File: config.mk
export PLATFORM = asap7
export DESIGN_NAME = joy_nes_pad_if
export DESIGN_NICKNAME = d
export VERILOG_FILES = /design/src/rtl/joy_nes_pad_if.sv
export SDC_FILE = /design/constraint.sdc
export NUM_CORES = 1
export LEC_CHECK = 0
export BUFFER_PORTS_ARGS = -buffer_cell BUFx2_ASAP7_75t_R
export CAP_MARGIN = 40
export CORE_ASPECT_RATIO = 1.4
export CORE_UTILIZATION = 35
export CORNER = BC
export DETAILED_ROUTE_END_ITERATION = 16
export PLACE_DENSITY = 0.63
export SLEW_MARGIN = 20
export SYNTH_ARGS = -nofsm -noshare
export SYNTH_HDL_FRONTEND = slang
export SYNTH_SLANG_ARGS = --single-unit
File: constraint.sdc
# times in ps, capacitances in fF
create_clock -name CLK -period 347 [get_ports CLK]
set_input_delay 69.4 -clock CLK [delete_from_list [all_inputs] [get_ports CLK]]
set_output_delay 69.4 -clock CLK [all_outputs]
set_load 3 [all_outputs]
File: src/rtl/joy_nes_pad_if.sv
// ---------------------------------------------------------------------------
// joy_nes_pad_if
//
// Presents two MSX-style joystick ports plus Select/Start buttons as two NES
// standard controllers at $4016/$4017.
// The path is: 2-flop synchroniser, per-bit debounce, optional SOCD masking,
// then a strobe-latched shift register per port that the CPU reads serially.
//
// Parameters
//   DEB_W      debounce counter width; an input must hold steady for
//              2^DEB_W-1 clocks before the debounced state follows it
//   SOCD_MASK  1 = U+D or L+R pressed together both read as released
//
// Ports
//   CLK        system clock
//   RSTn       asynchronous active-low reset
//   JoyA/JoyB  raw port 0/1 inputs, active-high:
//              [0]Up [1]Down [2]Left [3]Right [4]TrgA [5]TrgB
//   SysBtnA/B  port 0/1 [0]Select [1]Start, active-high, asynchronous
//   strobe_we  one-cycle pulse, CPU write to $4016
//   strobe_d   bit 0 of that write
//   rd_en      one-cycle pulses: [0] read of $4016, [1] read of $4017
//   rd_data    serial bit per port, valid in the same cycle as rd_en
//   btn_dbg    debounced (and masked) state {portB[7:0], portA[7:0]},
//              NES order A,B,Select,Start,Up,Down,Left,Right from bit 0
// ---------------------------------------------------------------------------
module joy_nes_pad_if #(
  parameter int DEB_W     = 16,
  parameter bit SOCD_MASK = 1'b1
) (
  input  logic        CLK,
  input  logic        RSTn,
  input  logic [5:0]  JoyA,
  input  logic [5:0]  JoyB,
  input  logic [1:0]  SysBtnA,
  input  logic [1:0]  SysBtnB,
  input  logic        strobe_we,
  input  logic        strobe_d,
  input  logic [1:0]  rd_en,
  output logic [1:0]  rd_data,
  output logic [15:0] btn_dbg
);

  function automatic logic [7:0] nesOrder(input logic [5:0] joy, input logic [1:0] sys);
    return {joy[3], joy[2], joy[1], joy[0], sys[1], sys[0], joy[5], joy[4]};
  endfunction

  // Opposing directions cancel each other out.
  function automatic logic [7:0] socdMask(input logic [7:0] btn);
    logic [7:0] res;
    res = btn;
    if (btn[4] && btn[5]) begin
      res[4] = 1'b0;
      res[5] = 1'b0;
    end
    if (btn[6] && btn[7]) begin
      res[6] = 1'b0;
      res[7] = 1'b0;
    end
    return res;
  endfunction

  // The read counter stops at 8; from then on the port reads back 1.
  function automatic logic [3:0] satInc(input logic [3:0] cnt);
    return (cnt == 4'd8) ? cnt : cnt + 4'd1;
  endfunction

  logic [15:0]      rawBtn;
  logic [15:0]      btnSync_p0;
  logic [15:0]      btnSync_p1;
  logic [DEB_W-1:0] debCnt [16];
  logic [15:0]      debState;
  logic [15:0]      btnMasked;
  logic             strobe;
  logic [1:0][7:0]  shreg;
  logic [1:0][3:0]  readCnt;

  assign rawBtn = {nesOrder(JoyB, SysBtnB), nesOrder(JoyA, SysBtnA)};

  // ---- stage p0/p1: two-flop synchroniser ----
  always_ff @(posedge CLK or negedge RSTn) begin
    if (!RSTn) begin
      btnSync_p0 <= '0;
      btnSync_p1 <= '0;
    end else begin
      btnSync_p0 <= rawBtn;
      btnSync_p1 <= btnSync_p0;
    end
  end

  // ---- debounce: count stable clocks of a pending change ----
  // The counter only runs while the synced bit disagrees with the debounced
  // bit; any bounce back to the debounced value clears it, so the change is
  // accepted only after 2^DEB_W-1 uninterrupted clocks. It never wraps.
  always_ff @(posedge CLK or negedge RSTn) begin
    if (!RSTn) begin
      for (int i = 0; i < 16; i++) debCnt[i] <= '0;
      debState <= '0;
    end else begin
      for (int i = 0; i < 16; i++) begin
        if (btnSync_p1[i] == debState[i]) begin
          debCnt[i] <= '0;
        end else if (&debCnt[i]) begin
          debState[i] <= btnSync_p1[i];
          debCnt[i]   <= '0;
        end else begin
          debCnt[i] <= debCnt[i] + 1'b1;
        end
      end
    end
  end

  assign btnMasked = SOCD_MASK ? {socdMask(debState[15:8]), socdMask(debState[7:0])}
                               : debState;
  assign btn_dbg   = btnMasked;

  // ---- latch / shift: strobe register and per-port shift registers ----
  // A strobe write (or a strobe already high) reloads and wins over any read
  // in the same cycle; the last strobe=1 cycle leaves the snapshot in place.
  always_ff @(posedge CLK or negedge RSTn) begin
    if (!RSTn) begin
      strobe  <= 1'b0;
      shreg   <= '0;
      readCnt <= {4'd8, 4'd8};
    end else begin
      if (strobe_we) strobe <= strobe_d;
      for (int n = 0; n < 2; n++) begin
        if (strobe || (strobe_we && strobe_d)) begin
          shreg[n]   <= btnMasked[8*n +: 8];
          readCnt[n] <= 4'd0;
        end else if (rd_en[n] && !strobe_we) begin
          shreg[n]   <= {1'b1, shreg[n][7:1]};
          readCnt[n] <= satInc(readCnt[n]);
        end
      end
    end
  end

  // Zero-latency read path: with strobe high the live A button is returned.
  always_comb begin
    rd_data = 2'b11;
    for (int n = 0; n < 2; n++) begin
      if (strobe)               rd_data[n] = btnMasked[8*n];
      else if (!readCnt[n][3])  rd_data[n] = shreg[n][0];
    end
  end

endmodule

# Yosys cells after proc, flatten, opt, wreduce, memory -nomap -nowiden
# Index checks and enable logic that the tools add are counted.
[classes]
mux = 50
addsub = 18
n_bitwise = 16
n_eq_ne = 20
reduce_logical = 45
[op_table]
columns = ["op", "n"]
rows = [
  ["16-bit 2-to-1 mux", 32],
  ["17-bit AND reduction", 16],
  ["16-bit by 1-bit adder with 16-bit output, second input constant", 16],
  ["16-bit AND reduction", 16],
  ["8-bit 2-to-1 mux", 4],
  ["4-bit 2-to-1 mux", 6],
  ["1-bit == test", 16],
  ["1-bit NOT", 16],
  ["4-bit by 1-bit adder with 4-bit output, second input constant", 2],
  ["4-bit == test, second input constant", 2],
  ["2-bit 2-to-1 mux", 4],
  ["1-bit logical AND", 7],
  ["1-bit 2-to-1 mux", 4],
  ["2-bit != test, second input constant", 2],
  ["2-bit AND reduction", 2],
  ["2-bit nonzero test", 2],
  ["1-bit logical NOT", 1],
  ["1-bit logical OR", 1],
]
[totals]
input_bits = 22
register_bits = 329
word_cells = 188
out_inout_bits = 18

# Longest topological paths before layout
# Gate-level depths: netlist of run 1.
[depth]
word_depth = 4
mapped_depth = 6
ltp_nobuf = 4

# Least setup slack after synthesis of run 1
# No wires, ideal clock.
[synth_path]
path_type = "reg-to-reg"
startpoint = "register debCnt[240] (netlist bit)"
endpoint = "register debCnt[255] (netlist bit)"
arrival_ps = 186.9
synth_period_minus_slack_ps = 201.6
path_buffers = 1
t_required_ps = 332.4
path_slack_ps = 145.4
setup_time_ps = 14.6
stages_incl_launch_ff = 6
path_cell_list = "DFFASRHQNx1 OR5x1 BUFx2 OR4x1 XOR2x2 AND2x2"
[synth_between]
elab_chain_len = 3
elab_cells_between_ends = 4
cone_classes = "1 x add/sub; 2 x mux; 1 x reduce/logical"
[synth_rtl]
columns = ["item", "line_no", "rtl"]
rows = [
  ["from (decl)", "71", "logic [DEB_W-1:0] debCnt [16];"],
  ["from (signal, indexed assignment)", "107", "debCnt[i] <= debCnt[i] + 1'b1;"],
  ["16-bit by 1-bit adder with 16-bit output or 16-bit AND reduction (tied branches)", "107, 103", ""],
  ["16-bit 2-to-1 mux (*)", "103", "end else if (&debCnt[i]) begin"],
  ["16-bit 2-to-1 mux (*)", "101", "if (btnSync_p1[i] == debState[i]) begin"],
]
# Every way passes the cells marked *; elsewhere a longest branch is shown, timed or not.
# A chain may end at the register's enable or synchronous reset.

# Worst setup path after layout of run 1
[layout_path]
startpoint = "register strobe"
endpoint = "output rd_data[1]"
[layout_between]
elab_chain_len = 1
[layout_rtl]
columns = ["item", "line_no", "rtl"]
rows = [
  ["from (decl)", "74", "logic strobe;"],
  ["from (signal assigned)", "126", "if (strobe_we) strobe <= strobe_d;"],
  ["1-bit 2-to-1 mux", "143", "if (strobe) rd_data[n] = btnMasked[8*n];"],
  ["to (decl)", "40", "output logic [1:0] rd_data,"],
]
# No other way between the ends.

==> metrics.md, run 1 <==
| Metric | Value |
|---|---|
| Status | `finished clean` |
| Worst Path Arrival | `178 ps` |
| Die area | `between 700 and 800 um2` |
| Final Hold Vio Count | `0` |
| Die H | `31.73 um` |
| Core Box Area | `about 620 um2` |
| Worst-path fanout max | `6` |
| Seq/Total Area, Yosys | `0.5645` |
| Worst EP required | `approximately 280 ps` |
| Total CTS buffers | `18` |
| DR DRC count | `0` |
| Iter 0 DRT Violations | `430` |
| Fillers | `2907` |
| H-tree level count | `1` |
| Area growth syn-to-layout | `12.98%` |
| Vias | `13280` |
| Dpl hpwl | `between 2000 and 2500 um` |
| Seq cells post-synth | `329` |
| Reg clk slew, reported paths | `15 ps` |
| Final setup viols | `0` |
| Worst ir drop on vdd | `8.078 mV` |
| Slowest-stage cell, CP | `DFFASRHQNx1` |
| Largest net degree at the start of global routing | `99` |
| Worst-path cell chain | `AND3x1 -> AOI21x1 -> BUFx2` |
| Antenna Nets Post-Route | `0` |
| Total gr overflow | `0` |
| CP max stage delay | `just under 60 ps` |
| Leakage | `103.9 nW` |
| CTS tree | `done` |
| First-pass GRT wire length | `5820 um` |
| Clk buf depth | `3` |
| Yosys warning count | `1` |
| Max-cap viol count | `0` |
| Number of diodes | `0` |
| Part of the power in combinational logic | `0.084` |
| NetSw | `0.6463 mW` |
| Clk_skew | `6.375 ps` |
| CP Class | `flip-flop to output port` |
| Final worst path period need | `247.7 ps` |
| Drt total wl | `3461 um` |
| Synthesized cell area | `220.9 um2` |
| Drt pass-1 iters | `3` |
| Final slew viol count | `0` |
| Syn Area/Cell | `around 0.17 um2` |
| Post-synthesis cell type count | `26` |
| Peak Freq | `approximately 4.0 GHz` |
| Pwr Density | `8553 nW/um2` |
| Clock network power share | `0.489` |
| Cells after DPL | `1846` |
| Worst-margin pin slew | `around 170 ps` |
| GRT Util Overall | `0.05674` |
| Vias in the first global route | `12560` |
| Worst setup EP type | `output port` |
| I/O Pins | `40` |
| IO Port Bufs | `39` |
| Share of cells above drive strength 1 | `0.1970` |
| Sw Share | `0.3028` |
| Routed len/inst | `1.828 um` |
| Chip Width | `23.23 um` |
| RSZ-0062 raised after global routing | `false` |
| Seq pwr share | `0.427` |
| Initial core utilization | `0.3546` |
| FF-to-FF setup slack | `112 ps` |
| Via/cell ratio | `7.017` |
| Worst skew pair latency | `a little under 70 ps` |
| Setup TNS | `0 ps` |
| Slew headroom | `0.4829` |
| Final net count | `1686` |
| Pint | `~1.5 mW` |
| Final GP Congestion | `0.5418` |
| Clk sink count | `around 330` |
| Setup crit start kind | `flip-flop` |
| Final period util | `0.7139` |
| Synth Instances | `1306` |
| Hold WC Path Type | `primary input to flip-flop` |
| Root buffer cell | `BUFx8` |
| Final Non-Filler Cells | `1893` |
| Row count | `109` |
==> worst max-delay path: cells and delay by family, from the launching register on <==
kind                   cells  cell delay (ps)
buffers and inverters      1               19
flip-flops                 1               58
AND/OR/NAND/NOR            1               26
AO/OA/AOI/OAI              1                8
==> registers in the layout (all words and copies together) (netlist names) <==
signal,count
shreg,16
btnSync_p1,16
debCnt,256
debState,16
readCnt,8
btnSync_p0,16
strobe,1
==> final timing paths <==
check                                           end  depth (start not counted)                     start
max                                      rd_data[1]                          3        strobe$_DFFE_PN0P_
min                         btnSync_p0[7]$_DFF_PN0_                          2                   JoyA[3]
min in group asynchronous     debCnt[157]$_DFF_PN0_                          1                      RSTn
min reg2reg                btnSync_p1[10]$_DFF_PN0_                          1  btnSync_p0[10]$_DFF_PN0_
max reg2reg                    debCnt[11]$_DFF_PN0_                          4       debCnt[0]$_DFF_PN0_
max in group asynchronous     debCnt[218]$_DFF_PN0_                          3                      RSTn
==> routing by layer <==
metal | track usage | up-vias | wire (um)
M1 | - | 4950 | -
M2 | 0.1281 | 7876 | 1337
M3 | 0.1261 | 407 | 1871
M4 | 0.007664 | 51 | 164
M5 | 0.01285 | 0 | 88
M6 | 0 | 0 | 0
M7 | 0 | - | 0
==> stage by stage <==
| stage | instance area [um2] | total power, mW | hold WS [ps] | utilization | worst slack (ps) |
|---|---|---|---|---|---|
| 3_5_place_dp | 241.3 | 1.109 | 31.35 | 0.3873 | 105.0 |
| 3_3_place_gp | 241.3 | 1.107 | 30.99 | 0.3873 | 104.4 |
| 2_1_floorplan | 235.3 | 1.061 | 30.83 | - | 145.5 |
| 5_1_grt | 249.6 | 2.207 | 6.703 | 0.4006 | 88.85 |
| 4_1_cts | 249.6 | 2.156 | 6.637 | 0.4006 | 93.65 |
| 6_report | 249.6 | 2.135 | 10.42 | 0.4006 | 99.28 |
==> power groups by stage <==
stage	clock network (mW)	registers (mW)	logic, mW
2_1_floorplan	0	0.929	0.132
3_3_place_gp	0	0.933	0.175
3_5_place_dp	0	0.933	0.175
4_1_cts	1.06	0.913	0.180
5_1_grt	1.10	0.913	0.192
6_report	1.04	0.912	0.180
==> cell families (layout without fill, tap and decap cells) <==
family / Yosys count / in the layout / synth area share
flops: 329 / 329 / 0.5645
compound gates: 197 / 197 / 0.1041
buf+inv: 104 / 145 / 0.02891
simple gates: 605 / 605 / 0.2515
xor+xnor: 70 / 70 / 0.05082
other cells: 1 / 329 / 0.0001980
==> layout make-up <==
class	instances	area, um2	share of cell area
well taps	218	6.357	0.02547
inverters	49	2.143	0.008587
repair buffers	65	5.074	0.02033
clock buffers	25	6.678	0.02676
tie cells	329	14.39	0.05766
multi-input cells	872	89.77	0.3597
flip-flops and latches	329	124.7	0.4997
clock inverters	6	0.4520	0.001811
==> cell usage in the layout, fill, tap and decap left out, types with 3 or more instances in the layout <==
cell type	netlist	layout
BUFx16f	0	16
AND2x2	77	77
NAND2x1	101	101
TIEHIx1	1	329
OR2x2	47	47
BUFx12	0	3
BUFx3	6	8
OA211x2	26	26
XOR2x2	68	68
AOI21x1	30	30
BUFx2	47	56
OR3x1	82	82
DFFASRHQNx1	329	329
BUFx8	0	4
INVx3	0	5
OR4x1	69	69
AND3x1	170	170
OAI21x1	94	94
NOR2x1	15	15
OR5x1	34	34
INVx1	49	49
BUFx6f	2	3
OA21x2	13	13
AOI211x1	12	12
AO21x1	21	21
NOR3x1	8	8
==> cells in the mapped netlist (all sizes together) <==
| cell type | instances | area, um2 |
|---|---|---|
| DFFASRHQN | 329 | 124.7 |
| AND3 | 170 | 14.87 |
| NAND2 | 101 | 8.835 |
| OAI21 | 94 | 10.96 |
| OR3 | 82 | 7.173 |
| AND2 | 77 | 6.736 |
| OR4 | 69 | 7.042 |
| XOR2 | 68 | 10.91 |
| BUF | 55 | 4.243 |
| INV | 49 | 2.143 |
| OR2 | 47 | 4.112 |
| OR5 | 34 | 3.966 |
| AOI21 | 30 | 3.499 |
| OA211 | 26 | 3.033 |
| AO21 | 21 | 1.837 |
| NOR2 | 15 | 1.312 |
| OA21 | 13 | 1.327 |
| AOI211 | 12 | 2.100 |
| NOR3 | 8 | 1.283 |
| XNOR2 | 2 | 0.3208 |
| AND4 | 1 | 0.1021 |
| AND5 | 1 | 0.1166 |
| AO31 | 1 | 0.2333 |
| TIEHI | 1 | 0.04374 |
==> timing repair <==
| action | in CTS | in global routing |
|---|---|---|
| endpoints found under the hold margin | 16 | 0 |
| setup endpoints to repair | 0 | 0 |
| hold buffers | 16 | 0 |
| setup buffers | 0 | 0 |
| resized for setup | 0 | 0 |
Note: power is estimated with default switching activity, not from simulation.
==> run 2: changes to the inputs <==
- ABC_AREA: unset -> 1
- clock period: 347 -> 240 ps (I/O delays scaled with it)
==> run 2 against run 1 <==
  * Global-route usage is essentially flat
  * Sequential power is 47% higher
  * Utilization grew 0.29 points
  * Clock skew up 1.6 ps
  * Combinational power increased by 85%
  * Routed wire length up 9.8%
  * Critical path depth up 1
  * Sequential share of layout area shrank 6.2 points
  * Sequential cell count unchanged
  * Clock power is 49% higher
  * Final cell count is 24% higher
  * Setup slack got worse by 90 ps
  * Largest power group unchanged
==> metrics.md, run 2 <==
| Metric | Value |
|---|---|
| Status | `finished clean` |
| Dpl hpwl | `2822 um` |
| Worst EP required | `between 150 and 200 ps` |
| Final Hold Vio Count | `0` |
| Commonest cells after routing, fill and taps aside | `329 x DFFASRHQNx1, 329 x TIEHIx1, 234 x INVx1` |
| Vias in the first global route | `~14000` |
| GR peak layer | `M3` |
| Area share of the largest cell type after synthesis | `0.4981` |
| Initial core utilization | `0.3542` |
| Die H | `roughly 34 um` |
| Setup crit start kind | `flip-flop` |
| Synth area leader | `DFFASRHQNx1` |
| M3 Use GR | `0.1285` |
| Worst skew pair latency | `69 ps` |
| Total gr overflow | `0` |
| Vias | `~15000` |
| Via/cell ratio | `6.187` |
| Seq/Total Area, Yosys | `0.4981` |
| Worst R2R Start | `debCnt[66]$_DFF_PN0_` |
| Share of cells above drive strength 1 | `0.2122` |
| H-tree level count | `1` |
| GRT Util Overall | `0.05625` |
| Peak Freq | `4.337 GHz` |
| Die area | `827.9 um2` |
| CTS tree | `done` |
| Number of diodes | `0` |
| Hold WC Path Type | `primary input to flip-flop` |
| Synth top area cells | `DFFASRHQNx1 50%, NAND2x1 7.7%, NOR2x1 7.5%, AND3x1 4.1%, INVx1 4.1%` |
| IO Port Bufs | `39` |
| First-pass GRT wire length | `6564 um` |
| Final slew viol count | `0` |
| Clk buf depth | `3` |
| Seq cells post-synth | `~330` |
| Chip Width | `24.61 um` |
| Total power | `3.226 mW` |
| Worst-path fanout max | `3` |
| Total CTS buffers | `18` |
| Grt M2 use | `0.1257` |
| Largest net degree at the start of global routing | `47` |
| Worst Path Arrival | `183 ps` |
| Root buffer cell | `BUFx8` |
| DR DRC count | `0` |
| Worst ir drop on vdd | `5.188 mV` |
| Area growth syn-to-layout | `13.92%` |
| Final setup viols | `0` |
| Drt total wl | `around 3800 um` |
| Post-synthesis cell type count | `32` |
| Yosys warning count | `1` |
| Routed len/inst | `roughly 1.6 um` |
| Max-cap viol count | `0` |
| Hold Startpoint | `JoyB[3]` |
| Final period util | `0.9607` |
| CP Class | `flip-flop to output port` |
| Ys flop type | `DFFASRHQNx1` |
| Final net count | `around 2100` |
| Post-synth top cells | `329 x DFFASRHQNx1, 234 x INVx1, 220 x NAND2x1, 215 x NOR2x1, 118 x AND3x1` |
| Worst setup EP type | `output port` |
| Iter 0 DRT Violations | `241` |
| Asr flop ratio synth | `1.000` |
| RSZ-0062 raised after global routing | `false` |
| Final GP Congestion | `0.5437` |
| Max FFs per register | `256` |
| Drt pass-1 iters | `4` |
| Top-count cell post-synth | `DFFASRHQNx1` |
| Worst-margin pin slew | `~160 ps` |
| Post-CTS sizing | `0` |
| Clk_skew | `about 8.0 ps` |
| Row count | `between 100 and 150` |
| Setup TNS | `0 ps` |
| Pwr Density | `11310 nW/um2` |
| Clk sink count | `329` |
| Syn Area/Cell | `~0.15 um2` |
| Synthesized cell area | `250.4 um2` |
| Leakage | `approximately 120 nW` |
| I/O Pins | `40` |
| Synth Instances | `1687` |
| Antenna Nets Post-Route | `0` |
| Setup bufs post-CTS | `0` |
| Core Box Area | `707.0 um2` |
| Final worst path period need | `around 230 ps` |
| Crit path launch | `readCnt[7]$_DFFE_PN1P_` |
| Reg clk slew, reported paths | `22 ps` |
| Hold_buf cts | `48` |
| Biggest register | `debCnt` |
| Slew headroom | `0.5025` |
| GRT M4 Usage | `0.008809` |
-- run 2: worst paths after layout --
check | to | depth (start not counted) | slack [ps]
worst max-delay path | rd_data[1] | 4 | 9
max in group asynchronous | debCnt[4]$_DFF_PN0_ | 4 | 137
worst min register to register | btnSync_p1[15]$_DFF_PN0_ | 1 | 30
min in group asynchronous | readCnt[1]$_DFFE_PN0P_ | 3 | 10
worst min-delay path | btnSync_p0[15]$_DFF_PN0_ | 3 | 4
worst max register to register | debCnt[73]$_DFF_PN0_ | 7 | 60
-- run 2: cells by family after synthesis --
logic type | synth area share
other | 0.0001747
AOI/OAI and AO/OA | 0.1146
DFF | 0.4981
buffers and inverters | 0.05240
xor gates and xnor gates | 0.01357
and+or+nand+nor | 0.3212
-- run 2: worst max-delay path, stage by stage, from the launching register on --
cell and delay (ps):
DFFASRHQNx1 46, INVx1 14, OA21x2 20, AO21x1 16
BUFx2 17
-- run 2: metal layers --
layer  vias up  wire length [um]
M4          44               195
M3         337              2105
M1        5773                 -
M2        8404              1445
M7           -                 0
M5           0                54
M6           0                 0
-- run 2: area by class of cell --
| type | instances | area (um2) |
|---|---|---|
| Timing Repair Buffer | 104 | 8.311 |
| Fill cell | 3354 | 421.7 |
| Clock buffer | 27 | 7.028 |
| Tie cell | 329 | 14.39 |
| Inverter | 244 | 10.91 |
| Multi-Input combinational cell | 1083 | 112.5 |
| Clock inverter | 5 | 0.6269 |
| Sequential cell | 329 | 124.7 |
| Tap cell | 232 | 6.765 |
-- run 2: through the flow --
step                worst slack (ps)  utilization  hold slack [ps]  instances  cell area [um2]
CTS                            8.085       0.4035           0.5540       2353            285.3
global route                   2.887       0.4035           0.3163       2353            285.3
finish                         9.436       0.4035            3.668       2353            285.3
global placement               61.44       0.3877            31.09       2273            274.1
floorplan                      73.51            -            22.21       2015            264.7
detailed placement             60.14       0.3877            31.22       2273            274.1
-- run 2: report_power, final --
| part | switching [mW] | internal, mW | total (mW) |
|---|---|---|---|
| logic | 0.212 | 0.121 | 0.333 |
| registers | 0.0507 | 1.29 | 1.34 |
| clock network | 0.723 | 0.829 | 1.55 |
| total | 0.986 | 2.24 | 3.23 |
==> run 3: changes to the inputs <==
- CORE_ASPECT_RATIO: 1.4 -> 1.75
- SLEW_MARGIN: 20 -> unset
==> run 3 against run 2 <==
  * Sequential share of layout area about the same
  * Global-route usage up 0.35 points
  * Critical endpoint unchanged
  * Die area up 0.33%
  * First-iteration DRC count up 57%
  * Critical path depth unchanged
  * Sequential power about the same
==> metrics.md, run 3 (synthesis results as in run 2) <==
| Metric | Value |
|---|---|
| Biggest register | `debCnt` |
| Drt pass-1 iters | `4` |
| Slew headroom | `0.6354` |
| Routed len/inst | `1.679 um` |
| Total length of routed M3 wires | `between 2000 and 2500 um` |
| Worst-path fanout max | `3` |
| Core Box Area | `707.0 um2` |
| Commonest cells after routing, fill and taps aside | `329 x DFFASRHQNx1, 329 x TIEHIx1, 234 x INVx1` |
| Area growth syn-to-layout | `13.97%` |
| Vias | `approximately 15000` |
| Die area | `between 800 and 900 um2` |
| Final worst path period need | `about 230 ps` |
| Part of the power in combinational logic | `0.104` |
| Worst setup EP type | `output port` |
| NetSw | `between 0.9 and 1 mW` |
| First-pass GRT wire length | `6785 um` |
| Initial core utilization | `0.3542` |
| IO Port Bufs | `39` |
| Pint | `2.195 mW` |
| CP Class | `flip-flop to output port` |
| Dpl hpwl | `just under 3000 um` |
| WL M4 | `roughly 170 um` |
| Final setup viols | `0` |
| Clk buf depth | `3` |
| Clk_skew | `6.233 ps` |
| Via/cell ratio | `6.143` |
| Final GP Congestion | `0.5514` |
| Leakage | `122.7 nW` |
| Final period util | `0.9457` |
| Status | `finished clean` |
| Worst ir drop on vdd | `6.317 mV` |
| Antenna Nets Post-Route | `0` |
| Setup crit start kind | `flip-flop` |
| Max FFs per register | `256` |
| Chip Width | `~22 um` |
| Reg clk slew, reported paths | `14 ps` |
| M2 wire length | `1399 um` |
| Share of cells above drive strength 1 | `0.2107` |
| Drt total wl | `3990 um` |
| Setup TNS | `0 ps` |
| Final Hold Vio Count | `0` |
| DR DRC count | `0` |
| Sw Share | `0.3113` |
| Root buffer cell | `BUFx8` |
| Final net count | `between 2000 and 2500` |
| RSZ-0062 raised after global routing | `false` |
| Worst skew pair latency | `roughly 70 ps` |
| CTS tree | `done` |
| Row count | `130` |
| Number of diodes | `0` |
| Iter 0 DRT Violations | `378` |
| Die H | `37.38 um` |
| Max-cap viol count | `0` |
| Post-CTS sizing | `0` |
| Total power | `3.188 mW` |
| Pwr Density | `11170 nW/um2` |
| Total gr overflow | `0` |
| Hold WC Path Type | `primary input to flip-flop` |
| Clock network power share | `0.475` |
| Seq pwr share | `0.421` |
| H-tree level count | `1` |
| Peak Freq | `4.406 GHz` |
| GRT Util Overall | `0.05980` |
| Vias in the first global route | `14640` |
| Final slew viol count | `0` |
| Worst EP required | `roughly 190 ps` |
| Worst-margin pin slew | `116.7 ps` |
| Clk sink count | `329` |
| Worst Path Arrival | `179 ps` |
| Largest net degree at the start of global routing | `53` |
| I/O Pins | `40` |
| Total CTS buffers | `18` |
==> run 3: power groups by stage <==
stage	clock network, mW	logic [mW]	registers [mW]
3_5_place_dp	0	0.314	1.37
4_1_cts	1.55	0.332	1.34
5_1_grt	1.60	0.354	1.34
2_1_floorplan	0	0.242	1.37
3_3_place_gp	0	0.311	1.37
6_report	1.51	0.332	1.34
==> run 3: final cells by class <==
cell class	instances	area (um2)
Sequential cell	329	124.7
Inverter	244	10.91
Clock inverter	5	0.6853
Multi-Input combinational cell	1083	112.5
Tie cell	329	14.39
Tap cell	260	7.582
Fill cell	3374	421.6
Timing Repair Buffer	100	7.873
Clock buffer	27	6.707
==> run 3: final timing paths <==
kind | from | to | slack, ps | cells after the start
max reg2reg | debCnt[101]$_DFF_PN0_ | debCnt[108]$_DFF_PN0_ | 59 | 8
max in group asynchronous | RSTn | shreg[2]$_DFFE_PN0P_ | 139 | 4
min reg2reg | btnSync_p0[7]$_DFF_PN0_ | btnSync_p1[7]$_DFF_PN0_ | 28 | 1
max | readCnt[7]$_DFFE_PN1P_ | rd_data[1] | 13 | 4
min | JoyB[5] | btnSync_p0[9]$_DFF_PN0_ | 3 | 3
min in group asynchronous | RSTn | readCnt[5]$_DFFE_PN0P_ | 11 | 3
==> run 3: worst max-delay path: stages, from the launching register on <==
cell and delay, ps:
DFFASRHQNx1 43, INVx1 14, OA21x2 20, AO21x1 18, BUFx2 18
==> run 3: routing by layer <==
layer  vias to the layer above  GRT usage  share of wire
M7                           -          0              0
M6                           0          0              0
M3                         301     0.1455           0.58
M4                          52   0.007860          0.042
M5                           0    0.01172          0.022
M1                        5765          -              -
M2                        8484     0.1208           0.35
==> run 3: stage by stage <==
stage	hold WS, ps	std cells	setup slack (ps)	util	area, um2
after floorplan	22.21	2015	73.51	-	264.7
after detailed placement	31.33	2295	65.22	0.3880	274.3
final	3.479	2377	13.02	0.4037	285.4
after global routing	0.1058	2377	1.549	0.4037	285.4
after CTS	0.03968	2376	5.348	0.4035	285.3
after global placement	30.95	2295	67.51	0.3880	274.3
==> run 3: repair_timing <==
action / 4_1_cts / 5_1_grt
hold endpoints to repair: 57 / 1
hold buffers: 49 / 1
setup buffers: 0 / 0
